## config.mk

```make
export PLATFORM = asap7
export DESIGN_NAME = uart_rx_flat
export DESIGN_NICKNAME = d
export VERILOG_FILES = /design/src/rtl/uart_rx_if.sv /design/src/rtl/uart_rx.sv /design/src/flat_wrapper.sv
export SDC_FILE = /design/constraint.sdc
export NUM_CORES = 1
export LEC_CHECK = 0
export BUFFER_PORTS_ARGS = -buffer_cell BUFx4_ASAP7_75t_R
export CORE_MARGIN = 2
export CORE_UTILIZATION = 64
export CORNER = TC
export CTS_BUF_LIST = BUFx16f_ASAP7_75t_R
export DETAILED_ROUTE_END_ITERATION = 8
export PLACE_DENSITY = 0.86
export SLEW_MARGIN = 15
export SYNTH_ARGS = -nofsm -noshare
export SYNTH_HDL_FRONTEND = slang
export SYNTH_SLANG_ARGS = --single-unit
```

## constraint.sdc

```tcl
# times in ps, capacitances in fF
create_clock -name clk_i -period 745 [get_ports clk_i]
set_clock_uncertainty 15 [all_clocks]
set_input_delay 149 -clock clk_i [delete_from_list [all_inputs] [get_ports clk_i]]
set_output_delay 149 -clock clk_i [all_outputs]
set_load 1 [all_outputs]
```

## src/rtl/uart_rx_if.sv

```systemverilog
// Receive-side byte channel from uart_rx to its consumer: byte, qualifying
// status flags, line-activity indication and the consumer's ready.
interface uart_rx_if #(
  parameter int DATA_BITS = 8
);
  // valid_o/ready_i: a byte transfers in any cycle where both are high;
  // data_o and parity_err_o hold steady while valid_o is high and not accepted.
  logic [DATA_BITS-1:0] data_o;
  logic                 valid_o;
  logic                 ready_i;
  logic                 parity_err_o;
  logic                 frame_err_o;
  logic                 overrun_o;
  logic                 busy_o;

  modport master (
    output data_o,
    output valid_o,
    output parity_err_o,
    output frame_err_o,
    output overrun_o,
    output busy_o,
    input  ready_i
  );

  modport slave (
    input  data_o,
    input  valid_o,
    input  parity_err_o,
    input  frame_err_o,
    input  overrun_o,
    input  busy_o,
    output ready_i
  );
endinterface

```

## src/rtl/uart_rx.sv

```systemverilog
// UART receiver: synchronises rx_i, samples each bit at its centre, checks
// optional parity and the stop bit, and hands bytes out over valid/ready.
module uart_rx #(
  parameter int BR_CNT_MAX  = 867,
  parameter int BR2_CNT_MAX = BR_CNT_MAX / 2,
  parameter int DATA_BITS   = 8,
  parameter bit PARITY_EN   = 1'b0,
  parameter bit PARITY_ODD  = 1'b0
) (
  input  logic       clk_i,
  input  logic       rst_i,
  input  logic       rx_i,
  uart_rx_if.master  bus,
  output logic [2:0] state_o
);

  localparam int CW = (BR_CNT_MAX > 0) ? $clog2(BR_CNT_MAX + 1) : 1;
  localparam logic [CW-1:0] CNT_MAX  = CW'(BR_CNT_MAX);
  localparam logic [CW-1:0] CNT_HALF = CW'(BR2_CNT_MAX);
  localparam logic [2:0]    LAST_IDX = 3'(DATA_BITS - 1);

  typedef enum logic [2:0] {
    S_IDLE   = 3'd0,
    S_START  = 3'd1,
    S_DATA   = 3'd2,
    S_PARITY = 3'd3,
    S_STOP   = 3'd4,
    S_BREAK  = 3'd5
  } state_t;

  state_t               state_q, state_d;
  logic                 rx_meta, rx_s;
  logic [CW-1:0]        cnt_q;
  logic [2:0]           bit_idx_q;
  logic [DATA_BITS-1:0] shift_q;
  logic                 par_err_q;
  logic                 at_bit_end;
  logic                 shift_en;
  logic                 par_load;
  logic                 deliver;
  logic                 frame_bad;

  // Both synchroniser flops reset to the idle line level so reset never
  // looks like a start bit.
  always_ff @(posedge clk_i or posedge rst_i) begin
    if (rst_i) begin
      rx_meta <= 1'b1;
      rx_s    <= 1'b1;
    end else begin
      rx_meta <= rx_i;
      rx_s    <= rx_meta;
    end
  end

  assign at_bit_end = (cnt_q == CNT_MAX);

  always_comb begin
    state_d   = state_q;
    shift_en  = 1'b0;
    par_load  = 1'b0;
    deliver   = 1'b0;
    frame_bad = 1'b0;
    case (state_q)
      S_IDLE: begin
        if (!rx_s) state_d = S_START;
      end
      S_START: begin
        if (cnt_q == CNT_HALF) state_d = rx_s ? S_IDLE : S_DATA;
      end
      S_DATA: begin
        if (at_bit_end) begin
          shift_en = 1'b1;
          if (bit_idx_q == LAST_IDX) state_d = PARITY_EN ? S_PARITY : S_STOP;
        end
      end
      S_PARITY: begin
        if (at_bit_end) begin
          par_load = 1'b1;
          state_d  = S_STOP;
        end
      end
      S_STOP: begin
        if (at_bit_end) begin
          if (rx_s) begin
            deliver = 1'b1;
            state_d = S_IDLE;
          end else begin
            frame_bad = 1'b1;
            state_d   = S_BREAK;
          end
        end
      end
      S_BREAK: begin
        if (rx_s) state_d = S_IDLE;
      end
      default: state_d = S_IDLE;
    endcase
  end

  always_ff @(posedge clk_i or posedge rst_i) begin
    if (rst_i) state_q <= S_IDLE;
    else       state_q <= state_d;
  end

  // Clearing on every state change keeps all later samples one full bit
  // period apart, starting from the start-bit centre.
  always_ff @(posedge clk_i or posedge rst_i) begin
    if (rst_i) begin
      cnt_q <= '0;
    end else if ((state_d != state_q) || at_bit_end) begin
      cnt_q <= '0;
    end else begin
      cnt_q <= cnt_q + 1'b1;
    end
  end

  always_ff @(posedge clk_i or posedge rst_i) begin
    if (rst_i) begin
      bit_idx_q <= '0;
      shift_q   <= '0;
      par_err_q <= 1'b0;
    end else begin
      if (state_q != S_DATA) begin
        bit_idx_q <= '0;
      end else if (shift_en) begin
        bit_idx_q <= bit_idx_q + 1'b1;
      end
      if (shift_en) shift_q <= {rx_s, shift_q[DATA_BITS-1:1]};
      if (state_q == S_START) begin
        par_err_q <= 1'b0;
      end else if (par_load) begin
        par_err_q <= (^shift_q) ^ rx_s ^ PARITY_ODD;
      end
    end
  end

  // A new byte may replace the held one only when that one is being taken in
  // the same cycle; otherwise the new byte is lost and flagged as overrun.
  always_ff @(posedge clk_i or posedge rst_i) begin
    if (rst_i) begin
      bus.data_o       <= '0;
      bus.valid_o      <= 1'b0;
      bus.parity_err_o <= 1'b0;
      bus.frame_err_o  <= 1'b0;
      bus.overrun_o    <= 1'b0;
    end else begin
      bus.frame_err_o <= frame_bad;
      bus.overrun_o   <= 1'b0;
      if (deliver) begin
        if (!bus.valid_o || bus.ready_i) begin
          bus.data_o       <= shift_q;
          bus.parity_err_o <= par_err_q;
          bus.valid_o      <= 1'b1;
        end else begin
          bus.overrun_o <= 1'b1;
        end
      end else if (bus.valid_o && bus.ready_i) begin
        bus.valid_o <= 1'b0;
      end
    end
  end

  assign bus.busy_o = (state_q != S_IDLE);
  assign state_o    = state_q;

endmodule

```

## src/flat_wrapper.sv

```systemverilog
// flat-port wrapper written by rule: the top's interface ports become plain ports
module uart_rx_flat 
#(
  parameter int BR_CNT_MAX  = 867,
  parameter int BR2_CNT_MAX = BR_CNT_MAX / 2,
  parameter int DATA_BITS   = 8,
  parameter bit PARITY_EN   = 1'b0,
  parameter bit PARITY_ODD  = 1'b0
)
  (clk_i, rst_i, rx_i, state_o, bus_data_o, bus_valid_o, bus_parity_err_o, bus_frame_err_o, bus_overrun_o, bus_busy_o, bus_ready_i);
  uart_rx_if #(.DATA_BITS(DATA_BITS)) bus_i ();
  input  logic clk_i;
  input  logic rst_i;
  input  logic rx_i;
  output logic [2:0] state_o;
  output wire logic [$bits(bus_i.data_o)-1:0] bus_data_o;
  output wire logic [$bits(bus_i.valid_o)-1:0] bus_valid_o;
  output wire logic [$bits(bus_i.parity_err_o)-1:0] bus_parity_err_o;
  output wire logic [$bits(bus_i.frame_err_o)-1:0] bus_frame_err_o;
  output wire logic [$bits(bus_i.overrun_o)-1:0] bus_overrun_o;
  output wire logic [$bits(bus_i.busy_o)-1:0] bus_busy_o;
  input wire logic [$bits(bus_i.ready_i)-1:0] bus_ready_i;
  assign bus_data_o = bus_i.data_o;
  assign bus_valid_o = bus_i.valid_o;
  assign bus_parity_err_o = bus_i.parity_err_o;
  assign bus_frame_err_o = bus_i.frame_err_o;
  assign bus_overrun_o = bus_i.overrun_o;
  assign bus_busy_o = bus_i.busy_o;
  assign bus_i.ready_i = bus_ready_i;
  uart_rx #(.BR_CNT_MAX(BR_CNT_MAX), .BR2_CNT_MAX(BR2_CNT_MAX), .DATA_BITS(DATA_BITS), .PARITY_EN(PARITY_EN), .PARITY_ODD(PARITY_ODD)) u_core (.clk_i(clk_i), .rst_i(rst_i), .rx_i(rx_i), .bus(bus_i), .state_o(state_o));
endmodule
```

## asap7_excerpts/config.mk

```make
# Some lines of asap7/config.mk
# The design's config.mk overrides what is set with ?=.
export DONT_USE_CELLS          = *x1p*_ASAP7* *xp*_ASAP7*
export DONT_USE_CELLS          += SDF* ICG*
export IO_PLACER_H             ?= M4
export IO_PLACER_V             ?= M5
export MIN_ROUTING_LAYER       ?= M2
export MIN_CLK_ROUTING_LAYER   ?= M4
export MAX_ROUTING_LAYER       ?= M7
```

## asap7_excerpts/tech.lef

```lef
# Some lines of asap7/lef/asap7_tech_1x_201209.lef
LAYER M1
  TYPE ROUTING ;
  DIRECTION VERTICAL ;
  PITCH 0.036 ;
  WIDTH 0.018 ;
END M1
LAYER M2
  TYPE ROUTING ;
  DIRECTION HORIZONTAL ;
  WIDTH 0.018 ;
  PITCH 0.045 0.036 ;
END M2
LAYER M3
  TYPE ROUTING ;
  DIRECTION VERTICAL ;
  PITCH 0.036 ;
  WIDTH 0.018 ;
END M3
LAYER M4
  TYPE ROUTING ;
  DIRECTION HORIZONTAL ;
  PITCH 0.048 ;
  WIDTH 0.024 ;
END M4
LAYER M5
  TYPE ROUTING ;
  DIRECTION VERTICAL ;
  PITCH 0.048 ;
  WIDTH 0.024 ;
END M5
LAYER M6
  TYPE ROUTING ;
  DIRECTION HORIZONTAL ;
  PITCH 0.064 ;
  WIDTH 0.032 ;
END M6
LAYER M7
  TYPE ROUTING ;
  DIRECTION VERTICAL ;
  PITCH 0.064 ;
  WIDTH 0.032 ;
  TYPE ROUTING ;
  DIRECTION VERTICAL ;
END M7
# Some lines of asap7/lef/asap7sc7p5t_28_R_1x_220121a.lef
SITE asap7sc7p5t
  CLASS CORE ;
  SIZE 0.054 BY 0.270 ;
END asap7sc7p5t
```

## asap7_excerpts/setRC.tcl

```tcl
# Some lines of asap7/setRC.tcl
# kohm/um and fF/um, for estimates until the routed wires are extracted.
set_layer_rc -layer M2 -resistance 4.62311E-02 -capacitance 1.84542E-01
set_layer_rc -layer M3 -resistance 3.63251E-02 -capacitance 1.53955E-01
set_layer_rc -layer M4 -resistance 2.03083E-02 -capacitance 1.89434E-01
set_layer_rc -layer M5 -resistance 1.93005E-02 -capacitance 1.71593E-01
set_layer_rc -layer M6 -resistance 1.18619E-02 -capacitance 1.76146E-01
set_layer_rc -layer M7 -resistance 1.25311E-02 -capacitance 1.47030E-01
set_wire_rc -signal -resistance 3.23151E-02 -capacitance 1.73323E-01
set_wire_rc -clock -resistance 5.13971E-02 -capacitance 1.44549E-01
```

## asap7_excerpts/cells.lib

```liberty
/* An excerpt, not the whole library; the values are those that the flow read. Cells: for some kinds
   of gate, the type with the most total area after synthesis of the first run. Some cells of the
   worst setup path after synthesis of the first run are included. Delay tables are given for some
   arcs of that path. Where several tables fit an arc's edges, the slowest sets its delay; tables
   that set no delay on this path are left out. Units and nominal conditions, the same in each file,
   are given once. Everything else is left out. */
/* asap7/lib/NLDM/asap7sc7p5t_AO_RVT_TT_nldm_211120.lib.gz */
library (asap7sc7p5t_AO_RVT_TT_nldm_211120) {
  delay_model : table_lookup;
  capacitive_load_unit (1,ff);
  leakage_power_unit : "1pW";
  time_unit : "1ps";
  voltage_unit : "1V";
  nom_temperature : 25;
  nom_voltage : 0.7;
  operating_conditions (PVT_0P7V_25C) {
    process : 1;
    temperature : 25;
    voltage : 0.7;
  }
  lu_table_template (delay_template_7x7_x1) {
    variable_1 : input_net_transition;
    variable_2 : total_output_net_capacitance;
  }
  cell (AOI21x1_ASAP7_75t_R) {
    area : 0.11664;
    leakage_power () {
      value : 126.959;
    }
    pin (Y) {
      direction : output;
      function : "(!A1 * !B) + (!A2 * !B)";
      timing () {
        related_pin : "B";
        timing_sense : negative_unate;
        timing_type : combinational;
        when : "(A1 * !A2)";
        cell_rise (delay_template_7x7_x1) {
          index_1 ("5, 10, 20, 40, 80, 160, 320");
          index_2 ("0.36, 0.72, 1.44, 2.88, 5.76, 11.52, 23.04");
          values ( \
            "8.80199, 10.2761, 13.1697, 18.8431, 30.0584, 52.3643, 96.8933", \
            "10.3047, 11.7541, 14.7002, 20.4118, 31.6265, 53.9589, 98.4339", \
            "13.0771, 14.8806, 17.9231, 23.5692, 34.8207, 57.2122, 101.641", \
            "16.8376, 19.17, 23.2923, 30.0869, 41.5055, 63.7484, 108.211", \
            "21.7051, 24.8988, 30.3837, 39.5375, 54.1464, 77.5279, 121.396", \
            "28.1571, 32.4026, 39.7459, 52.1511, 71.3536, 102.296, 149.052", \
            "36.7224, 42.3474, 52.0501, 68.4358, 94.4841, 135.466, 197.9" \
          );
        }
      }
    }
    pin (A1) {
      direction : input;
      capacitance : 1.11252;
      rise_capacitance : 1.09883;
      fall_capacitance : 1.11252;
    }
    pin (A2) {
      direction : input;
      capacitance : 0.963289;
      rise_capacitance : 0.963289;
      fall_capacitance : 0.962465;
    }
    pin (B) {
      direction : input;
      capacitance : 1.13437;
      rise_capacitance : 1.13437;
      fall_capacitance : 1.1324;
    }
  }
}
/* asap7/lib/NLDM/asap7sc7p5t_INVBUF_RVT_TT_nldm_220122.lib.gz */
library (asap7sc7p5t_INVBUF_RVT_TT_nldm_211120) {
  lu_table_template (delay_template_7x7_x1) {
    variable_1 : input_net_transition;
    variable_2 : total_output_net_capacitance;
  }
  cell (BUFx6f_ASAP7_75t_R) {
    area : 0.1458;
    pin (Y) {
      direction : output;
      function : "A";
      timing () {
        related_pin : "A";
        timing_sense : positive_unate;
        timing_type : combinational;
        cell_fall (delay_template_7x7_x1) {
          index_1 ("5, 10, 20, 40, 80, 160, 320");
          index_2 ("2.88, 5.76, 11.52, 23.04, 46.08, 92.16, 184.32");
          values ( \
            "15.8558, 18.1043, 21.8641, 28.5753, 41.4033, 66.7055, 117.228", \
            "17.6858, 19.9362, 23.7036, 30.4251, 43.2495, 68.5685, 119.083", \
            "21.2604, 23.4789, 27.2467, 33.9522, 46.7578, 72.028, 122.543", \
            "27.2737, 29.6023, 33.501, 40.2615, 53.0502, 78.4474, 128.971", \
            "35.5785, 38.1133, 42.1747, 49.1103, 61.9839, 87.2891, 137.748", \
            "46.8189, 49.6562, 54.0969, 61.3466, 74.2953, 99.6163, 150.213", \
            "62.2754, 65.5446, 70.569, 78.3292, 91.6669, 116.761, 167" \
          );
        }
      }
    }
    pin (A) {
      direction : input;
      capacitance : 1.20287;
      rise_capacitance : 1.20169;
      fall_capacitance : 1.20287;
    }
  }
}
/* asap7/lib/NLDM/asap7sc7p5t_SEQ_RVT_TT_nldm_220123.lib */
library (asap7sc7p5t_SEQ_RVT_TT_nldm_220123) {
  cell (DFFASRHQNx1_ASAP7_75t_R) {
    area : 0.37908;
    leakage_power () {
      value : 288.555;
    }
    pin (QN) {
      direction : output;
      function : "IQN";
    }
    pin (CLK) {
      direction : input;
      capacitance : 0.462899;
      rise_capacitance : 0.462899;
      fall_capacitance : 0.461096;
    }
    pin (D) {
      direction : input;
      capacitance : 0.561679;
      rise_capacitance : 0.561679;
      fall_capacitance : 0.558755;
    }
    pin (RESETN) {
      direction : input;
      capacitance : 0.73979;
      rise_capacitance : 0.73979;
      fall_capacitance : 0.737324;
    }
    pin (SETN) {
      direction : input;
      capacitance : 1.07945;
      rise_capacitance : 1.07724;
      fall_capacitance : 1.07945;
    }
    ff (IQN,IQNN) {
      clear : "!SETN";
      clocked_on : "CLK";
      next_state : "!D";
      preset : "!RESETN";
    }
  }
}
/* asap7/lib/NLDM/asap7sc7p5t_SIMPLE_RVT_TT_nldm_211120.lib.gz */
library (asap7sc7p5t_SIMPLE_RVT_TT_nldm_211120) {
  lu_table_template (delay_template_7x7_x1) {
    variable_1 : input_net_transition;
    variable_2 : total_output_net_capacitance;
  }
  cell (AND3x1_ASAP7_75t_R) {
    area : 0.08748;
    leakage_power () {
      value : 100.76;
    }
    pin (Y) {
      direction : output;
      function : "(A * B * C)";
    }
    pin (A) {
      direction : input;
      capacitance : 0.589755;
      rise_capacitance : 0.589102;
      fall_capacitance : 0.589755;
    }
    pin (B) {
      direction : input;
      capacitance : 0.553015;
      rise_capacitance : 0.553015;
      fall_capacitance : 0.541101;
    }
    pin (C) {
      direction : input;
      capacitance : 0.55229;
      rise_capacitance : 0.55229;
      fall_capacitance : 0.539277;
    }
  }
  cell (OR2x2_ASAP7_75t_R) {
    area : 0.08748;
    pin (Y) {
      direction : output;
      function : "(A) + (B)";
      timing () {
        related_pin : "B";
        timing_sense : positive_unate;
        timing_type : combinational;
        cell_rise (delay_template_7x7_x1) {
          index_1 ("5, 10, 20, 40, 80, 160, 320");
          index_2 ("1.44, 2.88, 5.76, 11.52, 23.04, 46.08, 92.16");
          values ( \
            "17.883, 21.28, 27.3658, 38.9761, 61.8587, 107.498, 198.67", \
            "19.582, 23.0386, 29.118, 40.7352, 63.635, 109.222, 200.397", \
            "22.9323, 26.2979, 32.3602, 43.7692, 66.8108, 112.457, 203.633", \
            "28.5069, 31.9444, 38.0688, 49.646, 72.5021, 118.16, 209.345", \
            "36.1369, 39.7059, 45.89, 57.5065, 80.3852, 126.075, 217.271", \
            "46.4171, 50.254, 56.6471, 68.2843, 91.2092, 137.075, 228.201", \
            "60.1183, 64.5641, 71.2658, 83.1138, 105.81, 151.416, 242.608" \
          );
        }
      }
    }
    pin (A) {
      direction : input;
      capacitance : 0.506717;
      rise_capacitance : 0.495458;
      fall_capacitance : 0.506717;
    }
    pin (B) {
      direction : input;
      capacitance : 0.520764;
      rise_capacitance : 0.520764;
      fall_capacitance : 0.519559;
    }
  }
}
```

# Yosys cells after proc, flatten, opt, wreduce, memory -nomap -nowiden

Cells that the tools add are included.

Output and inout port bits: 16
Bits in registers: 39

Reductions and logical operators: 12
Muxes and demuxes: 29
Equality and inequality tests: 11
$add $sub $neg: 2
Bitwise operators: 1

Operator list:

| cell                    | count |
|---|---|
| $mux W3                 | 10 |
| $pmux W3 S6             | 1 |
| $mux W1                 | 16 |
| $add A10 B1 Y10 const B | 1 |
| $eq A10 B10 Y1 const B  | 1 |
| $eq A10 B9 Y1 const B   | 1 |
| $mux W10                | 1 |
| $eq A3 B3 Y1 const B    | 3 |
| $reduce_xor A8 Y1       | 1 |
| $eq A3 B2 Y1 const B    | 2 |
| $reduce_bool A2 Y1      | 3 |
| $reduce_and A2 Y1       | 2 |
| $add A3 B1 Y3 const B   | 1 |
| $eq A3 B1 Y1 const B    | 1 |
| $logic_not A3 Y1        | 1 |
| $ne A3 B2 Y1 const B    | 1 |
| $ne A3 B3 Y1            | 1 |
| $reduce_bool A3 Y1      | 1 |
| $logic_or A1 B1 Y1      | 2 |
| $mux W2                 | 1 |
| $ne A2 B2 Y1 const B    | 1 |
| $logic_and A1 B1 Y1     | 1 |
| $logic_not A1 Y1        | 1 |
| $xor A1 B1 Y1           | 1 |

# Depth between registers and ports, before layout

Gate-level depths: netlist of the first run.

Word-level depth: 7
Depth in mapped cells: 7

# Worst setup path after synthesis of the first run

Ideal clock, no wire load.

Path kind: in2reg
From: in bus_ready_i
To: reg, netlist name u_core.bus.data_o[3]
Path slack: 427.1 ps
Buffers on the path: 1
Stages on the path: 6
Data arrival time: 277.1 ps
Data required time: 704.2 ps
Cells stage by stage: OR2x2 INVx1 OR5x1 BUFx6f AND2x2 AOI21x1

Longest elaborated chain between the ends: 2

Ends and longest elaborated chain:

| item                        | RTL line           | RTL |
|---|---|---|
| from (decl)                 | flat_wrapper.sv:22 | `input wire logic [$bits(bus_i.ready_i)-1:0] bus_ready_i;` |
| $logic_or A1 B1 Y1          | uart_rx.sv:150     | `if (!bus.valid_o \|\| bus.ready_i) begin` |
| $reduce_and A2 Y1 (no line) | --                 |  |

No other way between the ends.
A chain may end at the register's enable or synchronous reset.

# Final worst setup path of the first run

From: reg u_core.state_q[2] (netlist: u_core.state_o[2])
To: out bus_busy_o

Longest elaborated chain between the ends: 1

Ends and longest elaborated chain:

| item                   | RTL line           | RTL |
|---|---|---|
| from (decl)            | uart_rx.sv:31      | `state_t state_q, state_d;` |
| from (signal assigned) | uart_rx.sv:102     | `else state_q <= state_d;` |
| $reduce_bool A3 Y1     | uart_rx.sv:163     | `assign bus.busy_o = (state_q != S_IDLE);` |
| to (decl)              | flat_wrapper.sv:21 | `output wire logic [$bits(bus_i.busy_o)-1:0] bus_busy_o;` |

No other way between the ends.

# Use of the excerpt's cells after synthesis of the first run

Cells by type:

| library cell     | count | area of all instances (um2) |
|---|---|---|
| DFFASRHQNx1      | 39    | 14.784 |
| AOI21x1          | 18    | 2.100 |
| AND3x1           | 19    | 1.662 |
| OR2x2            | 4     | 0.350 |
| BUFx6f           | 2     | 0.292 |
| other types (24) | 112   | 10.308 |
| all cells        | 194   | 29.495 |

# Slew, load and delay along the worst setup path after synthesis of the first run

Ideal clock, no wire load.

Path kind: in2reg
Arrival at the input port: 149.0 ps

Arcs:

| library cell | timing arc | transitions  | input slew (ps) | output load (fF) | cell delay (ps) | output arrival (ps) |
|---|---|---|---|---|---|---|
| OR2x2        | B to Y     | rise to rise | 0.0             | 3.13             | 20.0            | 169.0 |
| INVx1        | A to Y     | rise to fall | 18.3            | 0.47             | 8.6             | 177.6 |
| OR5x1        | B to Y     | fall to fall | 8.5             | 1.20             | 44.1            | 221.7 |
| BUFx6f       | A to Y     | fall to fall | 19.9            | 6.25             | 23.7            | 245.5 |
| AND2x2       | B to Y     | fall to fall | 11.9            | 1.13             | 20.7            | 266.2 |
| AOI21x1      | B to Y     | fall to rise | 9.3             | 0.56             | 10.9            | 277.1 |

Data arrival time: 277.1 ps
Data required time: 704.2 ps
Path slack: 427.1 ps

==> key figures, run 1 <==
Final layout
  • Fin nets: 254
  • Cell Count, Final, Fillers Out: roughly 300
  • Share of cells above drive strength 1: 0.271
  • Synthesis-to-finish area growth: 20.5%
  • Most frequent cells in the layout: 39 x DFFASRHQNx1, 39 x TIEHIx1, 22 x INVx1
  • Fillcell total: ~230
  • N_diodes: 0

Setup path
  • Largest stage delay, worst path: roughly 97 ps
  • Worst Path Class, Setup: flip-flop to primary output
  • FF-to-FF path depth: 5
  • Worst Setup Start Kind: flip-flop
  • Slowest cell on crit path: DFFASRHQNx1
  • Reg2reg setup slack: 395 ps
  • Crit path cell chain: AND3x1, INVx1, BUFx4
  • Critical path arrival: slightly above 200 ps
  • Worst R2R Start: u_core.cnt_q[2]
  • Critical Path Sink Type: primary output
  • Crit Path Max Fanout: 11
  • FF-to-FF End: u_core.bus.data_o[5]
  • Req. time, crit path: between 500 and 600 ps
  • Crit. Startpoint: u_core.state_o[2]

Clock tree
  • TritonCTS buffer count: 5
  • CTS tree: done
  • Clock Tree Root: BUFx16f
  • Worst-path clk slew: ~11 ps
  • H-Tree Depth: 2
  • CTS Hold Bufs: 0
  • Post-CTS setup buffers: 0
  • Clock Latency Late Sink: around 41 ps
  • Total clock sinks: 39
  • Clock Path Buffers: 2
  • PostCTS Resize Cnt: 0

Floorplan
  • I/O pins: 20
  • DIE HEIGHT: between 10 and 15 µm
  • Row count: 24
  • Die W: ~11 µm
  • Initial Util: 0.680
  • Core ar.: ~43 µm²
  • Die area: 116 µm²

Synthesis
  • Post-synthesis cell area: between 20 and 30 µm²
  • Yosys top cell by area: DFFASRHQNx1
  • Synth warnings: 1
  • Yosys reg bits: 39
  • Cell count after synthesis: approximately 190
  • Top cells by area, synth: DFFASRHQNx1 50%, AOI21x1 7.1%, AND3x1 5.6%
  • Distinct cells, synth: 29
  • Avg Cell Area, Syn: 0.152 µm²
  • Sequential element share of the synthesized area: 0.501
  • Post-synth top area share: 0.501

STA
  • Slew headroom: 0.574
  • Final slew viol count: 0
  • Final Hold Viols: 0
  • Unrepaired setup endpoints after global routing: no
  • Fmax: 2.71 GHz
  • Setup TNS: 0 ps
  • Tcrit/Tclk final: 0.495
  • Fin crit period: ~370 ps
  • Final Setup Violations: 0
  • Least-Margin Pin Slew: 136 ps

Detailed routing
  • DRC Markers: 0
  • Final wirelength: between 500 and 600 µm
  • WL/cell: between 1.5 and 2 µm
  • DRT iter0 DRCs: 83
  • Vias per inst: ~6.6
  • Post-DRT Antenna Nets: 0
  • Drt pass-1 iters: 3
  • Total number of vias: 1974

Pwr
  • Worst VDD drop: 1.14 mV
  • Pwr dens: 3350 nW/µm²
  • LEAKAGE: just under 30 nW

Hold path
  • Hold WC Path Type: flip-flop to flip-flop
  • Min-Delay Path Depth: 1
  • Hold endpoint: u_core.rx_s
  • Worst Hold Launch: u_core.rx_meta

Global routing
  • First-pass GRT wire length: between 800 and 900 µm
  • GRT Util Overall: 0.0577
  • GRT Residual Overflow: 0
  • Pin count of the biggest net entering global routing: 25
  • Vias in the first global route: roughly 1700

Placement
  • Port buffer count: 19
  • Inst Count DP: around 290
  • GPL Wtd Cong: slightly above 0.5
  • Post-detail-place hpwl: 370 µm

Outcome
  • Outcome: completed

Flow run
  • Max_cap viols: 0
## per-layer routing
metal | vias up | routed length, µm | GRT usage
M3 | 154 | 268 | 0.115
M4 | 16 | 60 | 0.0173
M5 | 0 | 15 | 0.0182
M7 | - | 0 | 0
M2 | 1089 | 181 | 0.130
M6 | 0 | 0 | 0
M1 | 715 | - | -
## worst max-delay path: cells and delay by family, from the launching register on
kind / cells / cell delay [ps]
buffers and inverters: 2 / 33
DFF: 1 / 97
and+or+nand+nor: 1 / 35
## area by class of cell
type / count / area [µm²] / share of cell area
Timing Repair Buffer: 20 / 2.03 / 0.0570
Tie cell: 39 / 1.71 / 0.0480
Inverter: 25 / 1.14 / 0.0320
Multi-Input combinational cell: 120 / 12.7 / 0.357
Tap cell: 48 / 1.40 / 0.0394
Clock buffer: 5 / 1.60 / 0.0451
Clock inverter: 3 / 0.190 / 0.00533
Sequential cell: 39 / 14.8 / 0.416
## synthesized netlist by cell type, drive strengths merged
library cell and count:
NAND2 9, XOR2 4, BUF 9, OR2 4, TIEHI 1, AND2 15
INV 25, AO32 1, OR3 6, AO22 1, OA211 3, AND3 19
AO21 6, AND5 1, OA21 3, XNOR2 9, DFFASRHQN 39, OAI21 4
NOR2 5, OR4 4, AOI21 18, OR5 3, AND4 4, AOI211 1
## sequential cells by signal, summed over array words and instances (netlist names), 3 cells and up
name,cells
u_core.cnt_q,10
u_core.bit_idx_q,3
u_core.shift_q,8
u_core.bus.data_o,8
u_core.state_o,3
## worst max path at each step
stage                                end  slack (ps)  cells after the start
finish                        bus_busy_o         376                      3
global route                  bus_busy_o         372                      3
floorplan           u_core.bus.data_o[3]         427                      6
detailed placement  u_core.bus.data_o[4]         378                      6
global placement    u_core.bus.data_o[4]         381                      6
CTS                           bus_busy_o         377                      3
## power by group
group / switching [mW] / internal [mW]
logic: 0.00323 / 0.00133
clock network: 0.0260 / 0.0475
registers: 0.000337 / 0.0406
## per-stage QoR
stage / instance area, µm² / setup slack [ps] / power (mW) / hold WS (ps) / util
5_1_grt: 35.5 / 372 / 0.121 / 33.6 / 0.819
6_report: 35.5 / 376 / 0.119 / 34.2 / 0.819
4_1_cts: 35.5 / 377 / 0.119 / 33.6 / 0.819
2_1_floorplan: 31.2 / 427 / 0.0453 / 31.6 / -
3_5_place_dp: 33.7 / 378 / 0.0462 / 33.7 / 0.778
3_3_place_gp: 33.7 / 381 / 0.0462 / 31.8 / 0.778
## logic make-up (layout without fill, tap and decap cells)
kind of cell    count (synthesis)  after routing  synth area share
compound gates                 37             37             0.141
xor+xnor                       13             13            0.0712
buf+inv                        34             53            0.0672
flops                          39             39             0.501
other cells                     1             39           0.00148
simple gates                   70             70             0.217
Power figures use the tool's default switching activity.
==> run 2: changes to the inputs <==
- CORE_UTILIZATION: 64 -> 59
- PLACE_DENSITY: 0.86 -> 0.81
- clock period: 745 -> 360 ps (I/O delays scaled with it)
==> run 2 against run 1 <==
- wire length fell by 3.1%
- register-to-register slack got worse by 360 ps
- first-iteration DRC count fell by 40%
- sequential power rose by 110%
- largest power group unchanged
==> key figures, run 2 (same netlist as run 1, synthesis figures left out) <==
Placement
  • Post-Place Cell Area: roughly 34 µm²
  • Port buffer count: 19
  • GPL Wtd Cong: around 0.54
  • Post-detail-place hpwl: 382 µm

Detailed routing
  • DRT iter0 DRCs: 50
  • WL/cell: 1.64 µm
  • Vias per inst: between 6 and 7
  • Total number of vias: 1976
  • Post-DRT Antenna Nets: 0
  • DRC Markers: 0
  • Drt pass-1 iters: 2
  • Final wirelength: approximately 510 µm

Pwr
  • Combinational Power Share: 0.041
  • Worst VDD drop: around 3.7 mV
  • Pwr dens: 6780 nW/µm²
  • Reg power frac: 0.345
  • Sw Share: 0.246
  • P_sw: 0.0605 mW
  • P_int: 0.185 mW
  • LEAKAGE: 31.0 nW
  • Clock Power Share: 0.615

Outcome
  • Outcome: completed

Floorplan
  • Die area: between 100 and 150 µm²
  • I/O pins: 20
  • Row count: 25
  • Core ar.: ~47 µm²
  • Die W: 11.1 µm
  • Initial Util: 0.627
  • DIE HEIGHT: roughly 11 µm

Final layout
  • Max reg flops: 10
  • Most frequent cells in the layout: 39 x DFFASRHQNx1, 39 x TIEHIx1, 22 x INVx1
  • Fin nets: ~260
  • Regs by FF count: u_core.cnt_q x10, u_core.bus.data_o x8, u_core.shift_q x8
  • Storage cell area: 14.8 µm²
  • Synthesis-to-finish area growth: 23.0%
  • N_diodes: 0
  • Fillcell total: approximately 240
  • Share of cells above drive strength 1: 0.293
  • Final Core Density: 0.772
  • Multi-input logic area: about 13 µm²
  • Finished Cell Area: around 36 µm²
  • Biggest register: u_core.cnt_q

Setup path
  • Most frequent cell on the critical path: OR5x1
  • Worst Setup Start Kind: flip-flop
  • Worst R2R Start: u_core.cnt_q[2]
  • Critical path arrival: 333 ps
  • Req. time, crit path: ~360 ps
  • Critical Path Sink Type: flip-flop
  • Slowest cell on crit path: OR5x1
  • Largest stage delay, worst path: just under 90 ps
  • Crit path cell chain: NAND2x1, OR5x1, OR5x1, AND2x2, AOI21x1
  • Crit. Startpoint: u_core.cnt_q[2]
  • Worst Path Class, Setup: flip-flop to flip-flop
  • Crit Path Max Fanout: 10

STA
  • Final Setup Violations: 0
  • Slew headroom: 0.508
  • Unrepaired setup endpoints after global routing: no
  • Fmax: ~3.0 GHz
  • Worst Hold Slack: 25.9 ps
  • Fin crit period: 330 ps
  • Final Hold Viols: 0
  • Setup TNS: 0 ps
  • Final slew viol count: 0
  • Least-Margin Pin Slew: around 160 ps
  • Tcrit/Tclk final: 0.915

Clock tree
  • CTS Hold Bufs: 0
  • Clock Latency Late Sink: around 40 ps
  • Clock Path Buffers: 2
  • PostCTS Resize Cnt: 0
  • TritonCTS buffer count: 5
  • CTS tree: done
  • Total clock sinks: 39
  • H-Tree Depth: 2
  • Clock Tree Root: BUFx16f
  • Worst-path clk slew: 11 ps
  • Post-CTS setup buffers: 0

Global routing
  • GRT Residual Overflow: 0
  • Pin count of the biggest net entering global routing: 18
  • Vias in the first global route: about 1800
  • First-pass GRT wire length: ~850 µm
  • GRT Util Overall: 0.0529

Flow run
  • Max_cap viols: 0

Hold path
  • Worst Hold Launch: rx_i
  • Hold WC Path Type: primary input to flip-flop
-- run 2: changes by cell type in the layout (fill, tap and decap cells not counted), sizes merged --
cell | before | now
BUF | 25 | 33
-- run 2: path summary, 6_finish.rpt --
path | to | slack [ps] | depth (start not counted)
min in group asynchronous | u_core.bit_idx_q[2] | 62 | 2
max | u_core.bus.data_o[0] | 30 | 5
min | u_core.rx_meta | 26 | 1
max reg2reg | u_core.bus.data_o[0] | 30 | 5
max in group asynchronous | u_core.par_err_q | 182 | 3
min reg2reg | u_core.rx_s | 32 | 1
-- run 2: through the flow --
step,power (mW),instances,setup WS (ps)
floorplan,0.0937,232,55.0
global placement,0.0961,301,37.0
detailed placement,0.0961,301,31.4
CTS,0.246,309,33.0
global route,0.251,309,24.7
finish,0.246,309,30.5
-- run 2: per-layer routing --
layer	wire length [µm]	global-route usage	vias up
M1	-	-	731
M2	200	0.119	1105
M3	249	0.104	124
M4	45	0.0166	16
M5	12	0.0184	0
M6	0	0	0
M7	0	0	-
-- run 2: critical path: cells and delay by family, from the launching register on --
| family | cells | cell delay, ps |
|---|---|---|
| and+or+nand+nor | 4 | 206 |
| DFF | 1 | 73 |
| AOI/OAI and AO/OA | 1 | 12 |
-- run 2: power groups by stage --
| stage | registers (mW) | logic [mW] | clock network [mW] |
|---|---|---|---|
| 3_5_place_dp | 0.0863 | 0.00983 | 0 |
| 5_1_grt | 0.0847 | 0.0107 | 0.155 |
| 2_1_floorplan | 0.0859 | 0.00780 | 0 |
| 6_report | 0.0848 | 0.0100 | 0.151 |
| 4_1_cts | 0.0848 | 0.00986 | 0.151 |
| 3_3_place_gp | 0.0863 | 0.00980 | 0 |
-- run 2: cell type report --
cell class                 instances  share of cell area
sequential                        39               0.407
multi-input combinational        120               0.350
timing repair buffer              28              0.0751
tie                               39              0.0470
clock buffer                       5              0.0442
tap                               50              0.0402
inverter                          25              0.0313
clock inverter                     3             0.00522
==> run 3: changes to the inputs <==
- CORE_ASPECT_RATIO: not set -> 0.6
==> run 3 against run 2 <==
- design area shrank 1.5%
- cell count shrank 4.5%
- hold slack lost 0.054 ps
- non-clock buffer count shrank 2
- combinational power shrank 6%
- first-iteration DRC count grew 130%
- via count grew 0.10%
- worst setup slack lost 1.0 ps
- maximum frequency shrank 0.32%
- die area grew 1.5%
- critical path type unchanged
- highest routed layer unchanged
==> key figures, run 3 (same netlist as run 1, synthesis figures left out) <==
Setup path
  • Critical path arrival: 337 ps
  • Slowest cell on crit path: OR5x1
  • Worst Path Class, Setup: flip-flop to flip-flop
  • Crit Path Max Fanout: 9
  • Crit path cell chain: NAND2x1, OR5x1, OR5x1, NAND2x1, OA21x2
  • Worst path bufs/invs: 0
  • Reg2reg setup slack: 29 ps
  • Req. time, crit path: between 300 and 400 ps
  • FF-to-FF path depth: 5
  • Worst R2R Start: u_core.cnt_q[2]
  • Largest stage delay, worst path: 89 ps
  • Top delay family on crit path: simple AND/OR/NAND/NOR gates
  • Worst Setup Start Kind: flip-flop
  • Critical Path Sink Type: flip-flop
  • FF-to-FF End: u_core.shift_q[7]

Clock tree
  • CTS Hold Bufs: 0
  • Total clock sinks: 39
  • PostCTS Resize Cnt: 0
  • Clock Latency Late Sink: 41 ps
  • CTS tree: done
  • TritonCTS buffer count: 5
  • Post-CTS setup buffers: 0
  • Worst-path clk slew: between 10 and 15 ps
  • Clock Tree Root: BUFx16f
  • H-Tree Depth: 2
  • Clock Path Buffers: 2

STA
  • Fin crit period: between 300 and 400 ps
  • Tcrit/Tclk final: 0.918
  • Least-Margin Pin Slew: between 100 and 150 ps
  • Unrepaired setup endpoints after global routing: no
  • Final slew viol count: 0
  • Fmax: slightly above 3 GHz
  • Setup TNS: 0 ps
  • Slew headroom: 0.630
  • Final Setup Violations: 0
  • Final Hold Viols: 0

Final layout
  • Fillcell total: 235
  • Most frequent cells in the layout: 39 x DFFASRHQNx1, 39 x TIEHIx1, 23 x INVx1
  • Multi-input logic area: 12.7 µm²
  • N_diodes: 0
  • Storage cell area: 14.8 µm²
  • Biggest register: u_core.cnt_q
  • Fin nets: 260
  • Synthesis-to-finish area growth: 21.2%
  • Regs by FF count: u_core.cnt_q x10, u_core.bus.data_o x8, u_core.shift_q x8
  • Max reg flops: 10
  • Share of cells above drive strength 1: 0.284

Floorplan
  • Core ar.: approximately 47 µm²
  • Initial Util: 0.634
  • DIE HEIGHT: 9.48 µm
  • I/O pins: 20
  • Die area: 124 µm²
  • Row count: 19
  • Die W: between 10 and 15 µm

Global routing
  • Pin count of the biggest net entering global routing: 40
  • Vias in the first global route: around 1700
  • GR peak layer: M2
  • First-pass GRT wire length: roughly 890 µm
  • GRT Residual Overflow: 0
  • M3 Usage GRT: 0.0883
  • M2 Use GR: 0.149
  • GRT Util Overall: 0.0556
  • GR Util M4: 0.0231

Pwr
  • Total Power: 0.243 mW
  • Pwr dens: just under 7000 nW/µm²
  • LEAKAGE: around 31 nW
  • Worst VDD drop: around 3.1 mV

Detailed routing
  • Drt pass-1 iters: 4
  • Vias per inst: 6.71
  • Final wirelength: between 500 and 600 µm
  • Post-DRT Antenna Nets: 0
  • Total number of vias: just under 2000
  • DRC Markers: 0
  • WL/cell: between 1.5 and 2 µm
  • DRT iter0 DRCs: 113

Placement
  • GPL Wtd Cong: 0.570
  • Port buffer count: 19
  • Post-detail-place hpwl: 417 µm

Outcome
  • Outcome: completed

Hold path
  • Worst Hold Launch: rx_i
  • Hold WC Path Type: primary input to flip-flop
  • Hold endpoint: u_core.rx_meta
  • Min-Delay Path Depth: 1

Flow run
  • Max_cap viols: 0
-- run 3: changes by cell type in the layout (fill, tap and decap cells not counted), sizes merged --
cell | previous run | this run
BUF | 33 | 31
-- run 3: layer usage --
metal / share of wire / wire length [µm]
M2: 0.43 / 235
M7: 0 / 0
M6: 0 / 0
M4: 0.14 / 76
M3: 0.42 / 230
M5: 0.015 / 8
-- run 3: worst max-delay path by stage --
stage / from / end / slack, ps / cells after the start
CTS: u_core.cnt_q[0] / u_core.shift_q[7] / 31 / 4
global placement: u_core.cnt_q[2] / u_core.bus.data_o[7] / 36 / 5
detailed placement: u_core.cnt_q[0] / u_core.bus.data_o[7] / 34 / 4
floorplan: u_core.cnt_q[0] / u_core.cnt_q[9] / 55 / 5
finish: u_core.cnt_q[2] / u_core.shift_q[7] / 29 / 5
global route: u_core.cnt_q[2] / u_core.shift_q[7] / 21 / 5
-- run 3: layout make-up --
type / count / share of cell area
Inverter: 25 / 0.0318
Clock inverter: 3 / 0.00449
Tap cell: 38 / 0.0310
Multi-Input combinational cell: 120 / 0.355
Sequential cell: 39 / 0.414
Tie cell: 39 / 0.0477
Clock buffer: 5 / 0.0449
Timing Repair Buffer: 26 / 0.0714
-- run 3: through the flow --
stage / hold WS, ps / instance area, µm² / util / worst slack (ps) / cells
floorplan: 31.6 / 31.2 / - / 55.0 / 232
global placement: 32.7 / 34.0 / 0.730 / 35.8 / 287
detailed placement: 32.8 / 34.0 / 0.730 / 33.8 / 287
CTS: 25.5 / 35.7 / 0.768 / 31.3 / 295
global route: 24.3 / 35.7 / 0.768 / 21.0 / 295
finish: 25.9 / 35.7 / 0.768 / 29.4 / 295
-- run 3: report_power, final --
| part | internal, mW | total [mW] | leakage (nW) | switching [mW] |
|---|---|---|---|---|
| combinational | 0.00275 | 0.00939 | 21.8 | 0.00661 |
| clock | 0.0976 | 0.148 | 2.69 | 0.0509 |
| sequential | 0.0841 | 0.0848 | 6.34 | 0.000677 |
